===== config.mk =====
export PLATFORM = asap7
export DESIGN_NAME = spi_master_ctrl
export DESIGN_NICKNAME = d
export VERILOG_FILES = /design/src/rtl/spi_pkg.sv /design/src/rtl/spi_sclk_gen.sv /design/src/rtl/spi_master_ctrl.sv
export SDC_FILE = /design/constraint.sdc
export NUM_CORES = 1
export LEC_CHECK = 0
export ABC_AREA = 1
export BUFFER_PORTS_ARGS = -buffer_cell BUFx2_ASAP7_75t_R
export CORE_MARGIN = 2
export CORE_UTILIZATION = 55
export CORNER = TC
export DETAILED_ROUTE_END_ITERATION = 12
export PLACE_DENSITY = 0.83
export SYNTH_ARGS = -nofsm -noshare
export SYNTH_HDL_FRONTEND = slang
export SYNTH_SLANG_ARGS = --single-unit

===== constraint.sdc =====
# times in ps, capacitances in fF
create_clock -name clk -period 477 [get_ports clk]
set_input_delay 119.25 -clock clk [delete_from_list [all_inputs] [get_ports clk]]
set_output_delay 119.25 -clock clk [all_outputs]
set_load 2 [all_outputs]

===== src/rtl/spi_pkg.sv =====
// Shared types and constants for the on-chip SPI master that talks to spiMemory.
package spi_pkg;

    localparam int SPI_ADDR_W     = 7;
    localparam int SPI_DATA_W     = 8;
    localparam int SPI_FRAME_BITS = 16;

    localparam logic SPI_RW_READ  = 1'b1;
    localparam logic SPI_RW_WRITE = 1'b0;

    typedef enum logic [1:0] {
        IDLE  = 2'd0,
        SHIFT = 2'd1,
        GAP   = 2'd2
    } spi_mst_state_t;

    // Build the 16-bit frame: address, rw flag, then data (zero on reads).
    function automatic logic [SPI_FRAME_BITS-1:0] spi_frame(
        input logic                  rw,
        input logic [SPI_ADDR_W-1:0] addr,
        input logic [SPI_DATA_W-1:0] wdata
    );
        logic [SPI_DATA_W-1:0] data;
        data = (rw == SPI_RW_READ) ? '0 : wdata;
        return {addr, rw, data};
    endfunction

endpackage


===== src/rtl/spi_sclk_gen.sv =====
// SPI clock divider: toggles sclk every CLK_DIV enabled cycles and flags the
// cycle in which each rising or falling sclk edge is being registered.
module spi_sclk_gen
    import spi_pkg::*;
#(
    parameter int CLK_DIV = 8
) (
    input  logic clk,
    input  logic rst_n,
    input  logic en,
    output logic sclk,
    output logic rise_tick,
    output logic fall_tick
);

    localparam int CNT_W = $clog2(CLK_DIV);

    logic [CNT_W-1:0] cnt;
    logic             half_done;

    assign half_done = en && (cnt == CNT_W'(CLK_DIV - 1));
    assign rise_tick = half_done && !sclk;
    assign fall_tick = half_done && sclk;

    // Count out each half period; held cleared (sclk low) whenever disabled.
    always_ff @(posedge clk or negedge rst_n) begin
        if (!rst_n) begin
            cnt  <= '0;
            sclk <= 1'b0;
        end else if (!en) begin
            cnt  <= '0;
            sclk <= 1'b0;
        end else if (half_done) begin
            cnt  <= '0;
            sclk <= ~sclk;
        end else begin
            cnt <= cnt + CNT_W'(1);
        end
    end

endmodule


===== src/rtl/spi_master_ctrl.sv =====
// SPI master sequencer: turns single-byte read/write requests into 16-bit
// frames on the spiMemory pin interface and returns a one-cycle response.
//
// Request handshake: a transfer happens on a rising clk edge where both
// req_valid and req_ready are high. req_valid may be raised at any time and
// must stay high (with stable fields) until that edge; req_ready does not
// depend on req_valid. Fields are captured only at the handshake edge.
module spi_master_ctrl
    import spi_pkg::*;
#(
    parameter int CLK_DIV = 8,
    parameter int CS_GAP  = 1
) (
    input  logic                  clk,
    input  logic                  rst_n,
    input  logic                  req_valid,
    output logic                  req_ready,
    input  logic                  req_rw,
    input  logic [SPI_ADDR_W-1:0] req_addr,
    input  logic [SPI_DATA_W-1:0] req_wdata,
    output logic                  rsp_valid,
    output logic [SPI_DATA_W-1:0] rsp_rdata,
    output logic                  busy,
    output logic                  sclk_pin,
    output logic                  cs_pin,
    output logic                  mosi_pin,
    input  logic                  miso_pin
);

    // The GAP state lasts one cycle less than the chip-select gap so that a
    // waiting request is accepted exactly GAP_CYC cycles after cs_pin rises.
    localparam int GAP_CYC = 2 * CLK_DIV * CS_GAP;
    localparam int GAP_W   = $clog2(GAP_CYC);

    spi_mst_state_t            state;
    logic [SPI_FRAME_BITS-1:0] shreg;
    logic [SPI_DATA_W-1:0]     rx_sh;
    logic                      rw_q;
    logic [4:0]                bit_cnt;
    logic [GAP_W-1:0]          gap_cnt;
    logic                      sclk_en;
    logic                      rise_tick;
    logic                      fall_tick;

    // The divider starts once cs_pin has dropped, one cycle after the handshake.
    assign sclk_en = (state == SHIFT) && !cs_pin;

    spi_sclk_gen #(
        .CLK_DIV (CLK_DIV)
    ) u_sclk_gen (
        .clk       (clk),
        .rst_n     (rst_n),
        .en        (sclk_en),
        .sclk      (sclk_pin),
        .rise_tick (rise_tick),
        .fall_tick (fall_tick)
    );

    // Frame sequencer: handshake, shift 16 bits out/in, then hold the cs gap.
    always_ff @(posedge clk or negedge rst_n) begin
        if (!rst_n) begin
            state     <= IDLE;
            req_ready <= 1'b0;
            busy      <= 1'b0;
            cs_pin    <= 1'b1;
            mosi_pin  <= 1'b0;
            rsp_valid <= 1'b0;
            rsp_rdata <= '0;
            shreg     <= '0;
            rx_sh     <= '0;
            rw_q      <= SPI_RW_WRITE;
            bit_cnt   <= '0;
            gap_cnt   <= '0;
        end else begin
            rsp_valid <= 1'b0;
            case (state)
                IDLE: begin
                    if (req_valid && req_ready) begin
                        shreg     <= spi_frame(req_rw, req_addr, req_wdata);
                        rw_q      <= req_rw;
                        bit_cnt   <= '0;
                        req_ready <= 1'b0;
                        busy      <= 1'b1;
                        state     <= SHIFT;
                    end else begin
                        req_ready <= 1'b1;
                    end
                end
                SHIFT: begin
                    if (cs_pin) begin
                        // Frame start: select the slave and present bit 15.
                        cs_pin   <= 1'b0;
                        mosi_pin <= shreg[SPI_FRAME_BITS-1];
                    end else begin
                        if (rise_tick) begin
                            rx_sh <= {rx_sh[SPI_DATA_W-2:0], miso_pin};
                        end
                        if (fall_tick) begin
                            shreg    <= shreg << 1;
                            mosi_pin <= shreg[SPI_FRAME_BITS-2];
                            bit_cnt  <= bit_cnt + 5'd1;
                            if (bit_cnt == 5'(SPI_FRAME_BITS - 1)) begin
                                // rx_sh now holds the samples of rising edges 9..16.
                                cs_pin    <= 1'b1;
                                mosi_pin  <= 1'b0;
                                rsp_valid <= 1'b1;
                                rsp_rdata <= (rw_q == SPI_RW_READ) ? rx_sh : '0;
                                gap_cnt   <= '0;
                                state     <= GAP;
                            end
                        end
                    end
                end
                GAP: begin
                    if (gap_cnt == GAP_W'(GAP_CYC - 2)) begin
                        busy      <= 1'b0;
                        req_ready <= 1'b1;
                        state     <= IDLE;
                    end else begin
                        gap_cnt <= gap_cnt + GAP_W'(1);
                    end
                end
                default: begin
                    state <= IDLE;
                end
            endcase
        end
    end

endmodule


* Word-level counts from Yosys, hierarchy flattened
Cells that the tools add are included.
** Storage, ports and cells
- Output and inout port bits :: 14
- Input port bits :: 20
- Bits in registers :: 53
- Word-level logic and storage cells :: 90
** Cells by class
- Reductions and logical operators :: 21
- Equality and inequality tests :: 12
- Multiplexer cells :: 38
- Bitwise gates (word level) :: 2
- Add/sub/neg operators :: 3
** Operator list (number)
- two-way mux 16 bit :: 3
- case mux 16 bit (2 select lines) :: 1
- two-way mux 4 bit :: 4
- two-way mux 8 bit :: 2
- two-way mux 5 bit :: 3
- two-way mux 1 bit :: 13
- != test 2 bit (second input constant) :: 6
- two-way mux 2 bit :: 5
- case mux 5 bit (2 select lines) :: 1
- AND reduction 5 bit :: 2
- case mux 4 bit (2 select lines) :: 1
- AND reduction 4 bit :: 2
- nonzero test 2 bit :: 4
- two-way mux 3 bit :: 2
- case mux 2 bit (3 select lines) :: 1
- AND reduction 2 bit :: 3
- AND reduction 3 bit :: 2
- adder 5 x 1 -> 5 bit (second input constant) :: 1
- equality test 5 x 4 -> 1 bit (second input constant) :: 1
- logical AND 1 bit :: 5
- adder 4 x 1 -> 4 bit (second input constant) :: 1
- equality test 4 bit (second input constant) :: 1
- case mux 1 bit (2 select lines) :: 2
- adder 3 x 1 -> 3 bit (second input constant) :: 1
- 7 further kinds :: 9

* Logic depth before layout (Yosys ltp)
Gate-level depths: netlist of run 1.
- Depth after elaboration :: 7
- Depth in mapped cells :: 7
- Gate-level depth less buffers :: 7

* By module
From an unflattened synthesis of run 1, not the netlist that was laid out.
** Unflattened totals
- Cells, all modules :: 296
- Area total of the unflattened synthesis :: 42.165 um^2
** By module, submodules not included
- spi_master_ctrl :: sequential area each 18.575 um^2, area each 39.074 um^2, times used 1, cells an instance 275
- spi_sclk_gen :: sequential area each 1.516 um^2, area each 3.091 um^2, times used 1, cells an instance 21

* Worst setup path before layout of run 1
OpenSTA, ideal clock, no wires.
- Path kind :: reg2reg
- Start :: register state[0]
- End :: register bit_cnt[1]
- Stages on the path, launching flop included :: 8
- Setup slack :: 222.6 ps
- Path buffers :: 1
- Setup time :: 26.7 ps
- Data arrival time :: 227.6 ps
- Period minus slack after synthesis :: 254.4 ps
- Data required time :: 450.3 ps
- Cells stage by stage :: DFFASRHQNx1 INVx3 NAND3x2 NOR3x2 NOR2x2 BUFx4f NAND2x1 OAI21x1
** Between the ends
- Longest elaborated chain between the ends :: 6
- Elaborated cells between the ends (all ways) :: 11
- Classes of those cells :: eq/ne (4); mux (1); reduce/logical (6)
** RTL lines
- start, declared :: RTL line spi_master_ctrl.sv:35 : spi_mst_state_t state;
- start signal, assigned :: RTL line spi_master_ctrl.sv:62 : state <= IDLE;
- start signal, assigned :: RTL line spi_master_ctrl.sv:84 : state <= SHIFT;
- start signal, assigned :: RTL line spi_master_ctrl.sv:109 : state <= GAP;
- equality test 2 x 1 -> 1 bit :: RTL line spi_master_ctrl.sv:46, spi_master_ctrl.sv:76
- logical AND 1 bit :: RTL line spi_master_ctrl.sv:46 : assign sclk_en = (state == SHIFT) && !cs_pin;
- logical AND 1 bit :: RTL line spi_sclk_gen.sv:21 : assign half_done = en && (cnt == CNT_W'(CLK_DIV - 1));
- logical AND 1 bit :: RTL line spi_sclk_gen.sv:23 : assign fall_tick = half_done && sclk;
- != test 2 bit (no source line)
- AND reduction 4 bit (no source line)
- end signal, assigned :: RTL line spi_master_ctrl.sv:101 : bit_cnt <= bit_cnt + 5'd1;
- end, declared :: RTL line spi_master_ctrl.sv:39 : logic [4:0] bit_cnt;
Several ways; a longest one is shown, not always the timed one.
A chain may end at the register's enable or synchronous reset.

* Final worst setup path of run 1
- Start :: register state[0]
- End :: register shreg[7]
** Between the ends
- Longest elaborated chain between the ends :: 6
- Elaborated cells between the ends (all ways) :: 11
- Classes of those cells :: eq/ne (4); mux (1); reduce/logical (6)
** RTL lines
- equality test 2 x 1 -> 1 bit :: RTL line spi_master_ctrl.sv:46, spi_master_ctrl.sv:76
- logical AND 1 bit :: RTL line spi_master_ctrl.sv:46
- logical AND 1 bit :: RTL line spi_sclk_gen.sv:21
- logical AND 1 bit :: RTL line spi_sclk_gen.sv:23
- != test 2 bit (no source line)
- AND reduction 4 bit (no source line)
- end signal, assigned :: RTL line spi_master_ctrl.sv:79 : shreg <= spi_frame(req_rw, req_addr, req_wdata);
- end signal, assigned :: RTL line spi_master_ctrl.sv:99 : shreg <= shreg << 1;
- end, declared :: RTL line spi_master_ctrl.sv:36 : logic [SPI_FRAME_BITS-1:0] shreg;
Several ways; a longest one is shown, not always the timed one.

==> impl_metrics.env, run 1 <==
export IMPL_status="finished, final reports clean"
export IMPL_power_density_nw_per_um2=8360
export IMPL_cts_resized=0
export IMPL_track_usage=0.0495
export IMPL_rr_startpoint="state[0]"
export IMPL_ctsHtreeMaxLevel=2
export IMPL_fill_cells=416
export IMPL_m4RoutedLength_um=74
export IMPL_routed_wl_um=642
export IMPL_fmax_mhz=2860
export IMPL_dr_pass1_iters=3
export IMPL_whs_path_depth=1
export IMPL_io_buffers=33
export IMPL_die_area_um2=165
export IMPL_fin_setup_tns_ps=0
export IMPL_syn_cell_area_um2=43.0
export IMPL_seq_area_frac_synth=0.467
export IMPL_hold_viol_final=0
export IMPL_dp_cells=445
export IMPL_ant_nets=0
export IMPL_maxSlewHeadroom=0.321
export IMPL_clk_path_buf_depth=2
export IMPL_vias=2611
export IMPL_rsz0062_at_grt="false"
export IMPL_synth_cell_types=29
export IMPL_post_cts_setup_buffer_count=0
export IMPL_regArea_um2=20.1
export IMPL_cts_root_buffer="BUFx2"
export IMPL_syn_area_per_cell_um2=0.142
export IMPL_grt_first_pass_wirelength_um=1120
export IMPL_cts_buffers=5
export IMPL_syn_inst=303
export IMPL_core_area_um2=75.6
export IMPL_drtIter0Drc=74
export IMPL_min_period_over_period=0.734
export IMPL_reg2regPathDepth=6
export IMPL_power_frac_comb=0.417
export IMPL_intPower_mw=0.238
export IMPL_ff2ff_setup_slack_ps=127
export IMPL_fin_cells=453
export IMPL_power_leakage_nw=32.9
export IMPL_antenna_cells=0
export IMPL_drive_gt1_frac=0.177
export IMPL_grt_pass1_vias=2592
export IMPL_clock_skew_ps=7.63
export IMPL_path_clk_slew_ps=51
export IMPL_cp_arrival_ps=390
export IMPL_crit_chain="INVx3 > NAND3x2 > NOR3x2 > NOR2x2 > BUFx3 > OAI21x1"
export IMPL_dp_hpwl_um=487
export IMPL_worstHoldEndpoint="busy"
export IMPL_power_share_clock=0.158
export IMPL_min_path_type="reg -> reg"
export IMPL_grt_max_degree=40
export IMPL_final_nets=408
export IMPL_m2Wirelength_um=249
export IMPL_layout_min_cycle_time_ps=350
export IMPL_start_util=0.569
export IMPL_critPathRequiredTime_ps=517
export IMPL_cts_tree="built"
export IMPL_die_h_um=12.8
export IMPL_row_count=32
export IMPL_setup_viol=0
export IMPL_cts_hold_buf=0
export IMPL_insertion_delay_ps=60
export IMPL_cpPeakStageDelay_ps=94
export IMPL_drc=0
export IMPL_die_x_um=12.8
export IMPL_ys_ff_latch=53
export IMPL_route_m3_wl_um=305
export IMPL_routed_top_layer="M5"
export IMPL_multi_input_area_um2=19.2
export IMPL_end_kind="flop"
export IMPL_critPathSlowestCell="DFFASRHQNx1"
export IMPL_power_switching_mw=0.177
export IMPL_p_sw_frac=0.426
export IMPL_grt_remaining_overflow=0
export IMPL_ios=34
export IMPL_crit_path_start_kind="flop"
export IMPL_ir_drop_v=0.00233
export IMPL_syn_to_final_growth_pct=15.2
export IMPL_ys_warn_count=1
export IMPL_worst_r2r_endpoint="shreg[7]"
export IMPL_power_share_sequential=0.426
export IMPL_total_power_mw=0.415
export IMPL_critPathKind="reg -> reg"
export IMPL_via_per_inst=5.76
export IMPL_critical_path_max_fanout=39
export IMPL_timing_hold_worst_start="busy"
export IMPL_timing_max_cap_violations=0
export IMPL_worst_slew_pin_slew_ps=217
export IMPL_cts_sinks=53
export IMPL_routabilityCongestion=0.555
export IMPL_drv_slew=0
export IMPL_wire_per_inst_um=1.42
==> worst max-delay path by stage <==
stage / startpoint / end / slack (ps)
after global placement: req_valid / shreg[5] / 130
after detailed placement: req_valid / shreg[6] / 126
after CTS: state[0] / shreg[6] / 134
final: state[0] / shreg[7] / 127
after floorplan: state[0] / bit_cnt[1] / 223
after global routing: state[0] / shreg[5] / 115
==> metal layers <==
layer / vias to the layer above / GRT usage
M7: - / 0
M4: 18 / 0.0252
M2: 1425 / 0.107
M1: 1054 / -
M5: 0 / 0.0106
M6: 0 / 0
M3: 114 / 0.0984
==> cells in the mapped netlist <==
library cell  number  share of area
OA21x2             7          0.017
BUFx4f             1         0.0027
NOR3x1             4          0.015
NOR3x2             1         0.0068
AO21x1            21          0.043
AOI21x1            2         0.0054
AND3x4             1         0.0047
NAND2x1           61           0.12
AND2x2             2         0.0041
TIEHIx1            1         0.0010
NAND3x1            3          0.011
NAND3x2            1         0.0068
INVx1             52          0.053
OAI21x1           32          0.087
NOR2x2             5          0.017
BUFx3              2         0.0041
INVx3              1         0.0017
BUFx12f            1         0.0061
BUFx6f             3          0.010
AND3x1             5          0.010
OR2x2              1         0.0020
NOR2x1            23          0.047
INVx2              3         0.0041
BUFx2              2         0.0034
AOI22x1            8          0.027
OR3x1              3         0.0061
XOR2x2             2         0.0075
DFFASRHQNx1       53           0.47
NAND2x2            2         0.0068
==> worst max-delay path: cells and delay by family (launching register included) <==
kind	cells	cell delay, ps
AND/OR/NAND/NOR	3	125
flip-flops	1	94
buffers and inverters	2	80
AO/OA/AOI/OAI	1	15
==> cell type report <==
cell class                 count  share of cell area
sequential                    53               0.405
multi-input combinational    184               0.388
timing repair buffer          35              0.0520
clock buffer                   6              0.0115
clock inverter                 2             0.00794
tap                           64              0.0376
inverter                      56              0.0509
tie                           53              0.0468
==> per-stage QoR <==
step                utilization  cell area [um^2]  setup slack (ps)  hold WS, ps
floorplan                     -              45.3               223         54.8
global placement          0.643              48.6               130         56.4
detailed placement        0.643              48.6               126         58.1
CTS                       0.656              49.6               134         55.5
global route              0.656              49.6               115         58.3
finish                    0.656              49.6               127         54.3
==> sequential cells by signal, indices dropped and copies added, names as in the netlist <==
signal and flops:
req_ready 1, rsp_valid 1, gap_cnt 4, u_sclk_gen.sclk 1, state 2, rx_sh 8
busy 1, bit_cnt 5, mosi_pin 1, shreg 16, rw_q 1, u_sclk_gen.cnt 3
cs_pin 1, rsp_rdata 8
==> layout by cell type (no fill, tap or decap), drive strengths merged <==
cell type and count:
NAND2 63, INV 57, DFFASRHQN 53, TIEHI 53, BUF 41, OAI21 32, NOR2 28, AO21 21
AOI22 8, OA21 7, AND3 6, NOR3 5, NAND3 4, OR3 3, AND2 2, AOI21 2
XOR2 2, OR2 1, CKINVDC 1
==> logic make-up after synthesis <==
| logic type | count (synthesis) | share of synthesized area |
|---|---|---|
| simple gates | 112 | 0.261 |
| compound gates | 70 | 0.179 |
| buf+inv | 65 | 0.0850 |
| flops | 53 | 0.467 |
| xor+xnor | 2 | 0.00745 |
| other cells | 1 | 0.00102 |
==> power by group through the flow <==
| stage | sequential, mW | combinational, mW | clock, mW |
|---|---|---|---|
| 3_3_place_gp | 0.180 | 0.171 | 0 |
| 4_1_cts | 0.177 | 0.173 | 0.0666 |
| 5_1_grt | 0.179 | 0.183 | 0.0701 |
| 6_report | 0.177 | 0.173 | 0.0654 |
| 3_5_place_dp | 0.181 | 0.173 | 0 |
| 2_1_floorplan | 0.177 | 0.159 | 0 |
Note: power is estimated with default switching activity, not from simulation.
==> run 2: changes to the inputs <==
Settings changed: CORE_UTILIZATION 55 to 53.
Clock period 477 ps to 290 ps, I/O delays scaled along.
==> run 2 against run 1 <==
Effect of this change:
- wire length rose by 9.3%
- combinational power rose by 82%
- utilization rose by 1.1 points
- worst hold slack got worse by 31 ps
- via count rose by 4.5%
- worst setup slack got worse by 120 ps
- design area rose by 3.5%
- die area rose by 2.6%
- cell count rose by 4.0%
- clock skew fell by 0.47 ps
- non-clock buffer count rose by 18
- sequential power rose by 59%
- critical path type unchanged
- critical endpoint is now shreg[6]
- largest cell class unchanged
==> impl_metrics.env, run 2 (synthesis gave the netlist of run 1 again) <==
export IMPL_status="finished, final reports clean"
export IMPL_dr_pass1_iters=2
export IMPL_antenna_cells=0
export IMPL_die_h_um=13.0
export IMPL_ctsHtreeMaxLevel=2
export IMPL_power_switching_mw=0.297
export IMPL_grt_pass1_vias=2655
export IMPL_drive_gt1_frac=0.214
export IMPL_syn_to_final_growth_pct=19.3
export IMPL_layout_min_cycle_time_ps=281
export IMPL_maxSlewHeadroom=0.562
export IMPL_start_util=0.559
export IMPL_largest_reg_flops=16
export IMPL_final_nets=426
export IMPL_cts_sinks=53
export IMPL_drtIter0Drc=53
export IMPL_final_cell_mix="61 x NAND2x1, 53 x DFFASRHQNx1, 53 x TIEHIx1"
export IMPL_timing_max_cap_violations=0
export IMPL_routabilityCongestion=0.553
export IMPL_die_x_um=13.0
export IMPL_row_count=32
export IMPL_dp_hpwl_um=541
export IMPL_clock_skew_ps=7.16
export IMPL_min_path_type="in -> reg"
export IMPL_drc=0
export IMPL_crit_path_start_kind="flop"
export IMPL_core_area_um2=77.0
export IMPL_routed_wl_um=702
export IMPL_p_sw_frac=0.422
export IMPL_critical_path_max_fanout=21
export IMPL_intPower_mw=0.407
export IMPL_timing_hold_worst_start="req_wdata[7]"
export IMPL_power_frac_comb=0.446
export IMPL_cp_arrival_ps=321
export IMPL_end_kind="flop"
export IMPL_critPathRequiredTime_ps=330
export IMPL_reg_largest_list="shreg x16, rsp_rdata x8, rx_sh x8"
export IMPL_fmax_mhz=3560
export IMPL_ant_nets=0
export IMPL_rr_startpoint="state[1]"
export IMPL_dp_cells=455
export IMPL_hold_viol_final=0
export IMPL_whs_ps=23.2
export IMPL_vias=2728
export IMPL_grt_remaining_overflow=0
export IMPL_critPathKind="reg -> reg"
export IMPL_cts_tree="built"
export IMPL_rsz0062_at_grt="false"
export IMPL_pre_cts_ws_ps=14.0
export IMPL_io_buffers=33
export IMPL_final_common_cell="NAND2x1"
export IMPL_cts_resized=0
export IMPL_wire_per_inst_um=1.49
export IMPL_cts_hold_buf=0
export IMPL_power_leakage_nw=36.7
export IMPL_cts_root_buffer="BUFx2"
export IMPL_fin_setup_tns_ps=0
export IMPL_insertion_delay_ps=60
export IMPL_track_usage=0.0523
export IMPL_largest_register="shreg"
export IMPL_min_period_over_period=0.968
export IMPL_ios=34
export IMPL_fin_ws_ps=9.37
export IMPL_die_area_um2=169
export IMPL_power_density_nw_per_um2=13700
export IMPL_power_share_sequential=0.400
export IMPL_clk_path_buf_depth=2
export IMPL_fin_cells=471
export IMPL_ir_drop_v=0.00440
export IMPL_setup_viol=0
export IMPL_drv_slew=0
export IMPL_power_share_clock=0.154
export IMPL_grt_first_pass_wirelength_um=1180
export IMPL_grt_max_degree=31
export IMPL_cts_buffers=5
export IMPL_setup_worst_path_start="state[1]"
export IMPL_path_clk_slew_ps=50
export IMPL_worst_slew_pin_slew_ps=140
export IMPL_post_cts_setup_buffer_count=0
export IMPL_via_per_inst=5.79
==> run 2: cell count changes in the layout (fill, tap and decap cells not counted) <==
cell,change
BUFx6f,+3
BUFx3,+15
==> run 2: path summary, 6_finish.rpt <==
path                               to  slack [ps]  cells after the start
max                          shreg[6]           9                      6
min                          shreg[7]          23                      3
max reg2reg                  shreg[6]           9                      6
min reg2reg                      busy          55                      1
max in group asynchronous  gap_cnt[1]         175                      2
min in group asynchronous    rx_sh[1]          25                      1
==> run 2: worst max-delay path: stages, from the launching register on <==
cell and delay [ps]:
DFFASRHQNx1 97, AND2x2 42, AND3x4 30, NOR2x2 20
BUFx6f 34, NAND2x1 18, OAI21x1 11
==> run 2: power by group through the flow <==
stage	Combinational [mW]	Clock (mW)	Sequential [mW]
CTS	0.315	0.110	0.282
detailed placement	0.314	0	0.289
global placement	0.310	0	0.288
global route	0.333	0.116	0.285
finish	0.314	0.108	0.282
floorplan	0.261	0	0.292
==> run 2: stage by stage <==
step | power [mW] | instance area, um^2 | util
after global routing | 0.734 | 51.3 | 0.667
after floorplan | 0.553 | 45.3 | -
after detailed placement | 0.602 | 49.7 | 0.645
final | 0.704 | 51.3 | 0.667
after CTS | 0.707 | 50.6 | 0.658
after global placement | 0.597 | 49.7 | 0.645
==> run 2: routing by layer <==
layer | GRT usage | vias up | wire, um
M1 | - | 1089 | -
M2 | 0.110 | 1492 | 256
M3 | 0.108 | 127 | 355
M4 | 0.0262 | 20 | 77
M5 | 0.0107 | 0 | 13
M6 | 0 | 0 | 0
M7 | 0 | - | 0
==> run 2: area by class of cell <==
class | count | area [um^2]
clock buffers | 6 | 0.569
clock inverters | 2 | 0.394
fillers | 403 | 25.6
inverters | 56 | 2.52
multi-input cells | 184 | 19.2
flip-flops and latches | 53 | 20.1
well taps | 64 | 1.87
tie cells | 53 | 2.32
repair buffers | 53 | 4.33
==> run 3: changes to the inputs <==
Settings changed: CORE_UTILIZATION 53 to 55.
Clock period 290 ps to 263 ps, I/O delays scaled along.
==> run 3 against run 2 <==
Effect of this change:
- non-clock buffer count up 4
- sequential cell count stayed put
- design area increased by 0.80%
- sequential power up 8.9%
- utilization increased by 1.8 points
- clock power fell by 9%
- critical path type is now reg -> out
- critical endpoint is now cs_pin
==> impl_metrics.env, run 3 (synthesis gave the netlist of run 1 again) <==
export IMPL_status="finished, final reports clean"
export IMPL_min_path_type="in -> async"
export IMPL_critical_path_endpoint="cs_pin"
export IMPL_ant_nets=0
export IMPL_die_x_um=12.8
export IMPL_track_usage=0.0520
export IMPL_ir_drop_v=0.00547
export IMPL_critical_path_max_fanout=5
export IMPL_dr_pass1_iters=3
export IMPL_route_m3_wl_um=333
export IMPL_final_util=0.685
export IMPL_power_density_nw_per_um2=14900
export IMPL_m2Wirelength_um=249
export IMPL_power_frac_comb=0.475
export IMPL_power_switching_mw=0.326
export IMPL_regArea_um2=20.1
export IMPL_drc=0
export IMPL_final_nets=430
export IMPL_path_clk_slew_ps=46
export IMPL_multi_input_area_um2=19.3
export IMPL_power_leakage_nw=38.3
export IMPL_final_common_cell="NAND2x1"
export IMPL_critPathRequiredTime_ps=197
export IMPL_end_kind="output pin"
export IMPL_die_area_um2=165
export IMPL_layout_min_cycle_time_ps=257
export IMPL_core_area_um2=75.6
export IMPL_worst_r2r_endpoint="rsp_rdata[1]"
export IMPL_wire_per_inst_um=1.43
export IMPL_routed_wl_um=678
export IMPL_die_h_um=12.8
export IMPL_grt_pass1_vias=2650
export IMPL_grt_remaining_overflow=0
export IMPL_rr_startpoint="cs_pin"
export IMPL_insertion_delay_ps=58
export IMPL_fill_cells=416
export IMPL_power_share_clock=0.127
export IMPL_clk_path_buf_depth=2
export IMPL_drtIter0Drc=82
export IMPL_grt_first_pass_wirelength_um=1170
export IMPL_drive_gt1_frac=0.222
export IMPL_syn_to_final_growth_pct=20.2
export IMPL_p_sw_frac=0.423
export IMPL_largest_reg_flops=16
export IMPL_io_buffers=33
export IMPL_intPower_mw=0.446
export IMPL_cts_buffers=5
export IMPL_maxSlewHeadroom=0.705
export IMPL_via_per_inst=5.77
export IMPL_reg_largest_list="shreg x16, rsp_rdata x8, rx_sh x8"
export IMPL_m4RoutedLength_um=83
export IMPL_crit_path_start_kind="flop"
export IMPL_ctsHtreeMaxLevel=2
export IMPL_start_util=0.569
export IMPL_setup_viol=0
export IMPL_cts_sinks=53
export IMPL_dp_hpwl_um=539
export IMPL_routabilityCongestion=0.552
export IMPL_critPathKind="reg -> out"
export IMPL_clock_skew_ps=6.61
export IMPL_power_share_sequential=0.398
export IMPL_whs_ps=8.20
export IMPL_setup_worst_path_start="cs_pin"
export IMPL_vias=2733
export IMPL_largest_register="shreg"
export IMPL_crit_chain="BUFx3 > INVx4 > BUFx6f"
export IMPL_cts_tree="built"
export IMPL_ios=34
export IMPL_antenna_cells=0
export IMPL_drv_slew=0
export IMPL_cpPeakStageDelay_ps=71
export IMPL_fmax_mhz=3880
export IMPL_row_count=32
export IMPL_timing_max_cap_violations=0
export IMPL_ff2ff_setup_slack_ps=10
export IMPL_grt_max_degree=24
export IMPL_reg2regPathDepth=6
export IMPL_final_cell_mix="60 x NAND2x1, 53 x DFFASRHQNx1, 53 x TIEHIx1"
export IMPL_critPathSlowestCell="DFFASRHQNx1"
export IMPL_cp_arrival_ps=192
export IMPL_rsz0062_at_grt="true"
export IMPL_cts_hold_buf=0
export IMPL_min_period_over_period=0.979
export IMPL_hold_viol_final=0
export IMPL_worst_slew_pin_slew_ps=94.4
export IMPL_cts_root_buffer="BUFx2"
run 3: repair_timing:
action                     4_1_cts  5_1_grt
pin swaps                        0        1
resized for setup                1        7
setup buffers                    2        2
setup endpoints to repair        2       10
run 3: worst min path at each step:
stage	cells past startpoint	to	slack (ps)
3_5_place_dp	1	busy	57
3_3_place_gp	1	busy	57
6_report	1	shreg[11]	8
5_1_grt	1	shreg[10]	8
4_1_cts	1	shreg[10]	10
2_1_floorplan	0	cs_pin	39
run 3: worst max-delay path, delay by kind of cell, from the launching register on:
kind                   cells  cell delay [ps]
buffers and inverters      3               60
DFF                        1               71
run 3: layer usage:
metal	up-vias	track usage	part of all wire
M3	134	0.104	0.49
M6	0	0	0
M5	0	0.00985	0.015
M1	1096	-	-
M4	18	0.0269	0.12
M7	-	0	0
M2	1485	0.113	0.37
run 3: final cells by class:
| type | count | share of cell area |
|---|---|---|
| Sequential cell | 53 | 0.388 |
| Multi-Input combinational cell | 184 | 0.373 |
| Timing Repair Buffer | 57 | 0.0981 |
| Inverter | 56 | 0.0493 |
| Tie cell | 53 | 0.0448 |
| Tap cell | 64 | 0.0361 |
| Clock buffer | 6 | 0.00845 |
| Clock inverter | 1 | 0.00197 |
run 3: power groups by stage:
| stage | combinational (mW) | sequential (mW) | clock, mW |
|---|---|---|---|
| 2_1_floorplan | 0.288 | 0.322 | 0 |
| 3_3_place_gp | 0.353 | 0.315 | 0 |
| 3_5_place_dp | 0.359 | 0.316 | 0 |
| 4_1_cts | 0.365 | 0.308 | 0.0995 |
| 5_1_grt | 0.386 | 0.311 | 0.107 |
| 6_report | 0.366 | 0.307 | 0.0983 |
run 3: metrics by stage:
step           power (mW)  setup TNS [ps]  worst slack [ps]  cell area (um^2)  instances
2_1_floorplan       0.610               0              8.61              45.3        355
5_1_grt             0.804           -1.09             -1.09              51.7        474
3_3_place_gp        0.668               0              15.1              50.6        463
4_1_cts             0.772               0              1.06              51.3        472
6_report            0.772               0              5.50              51.7        474
3_5_place_dp        0.675               0              10.5              50.6        463
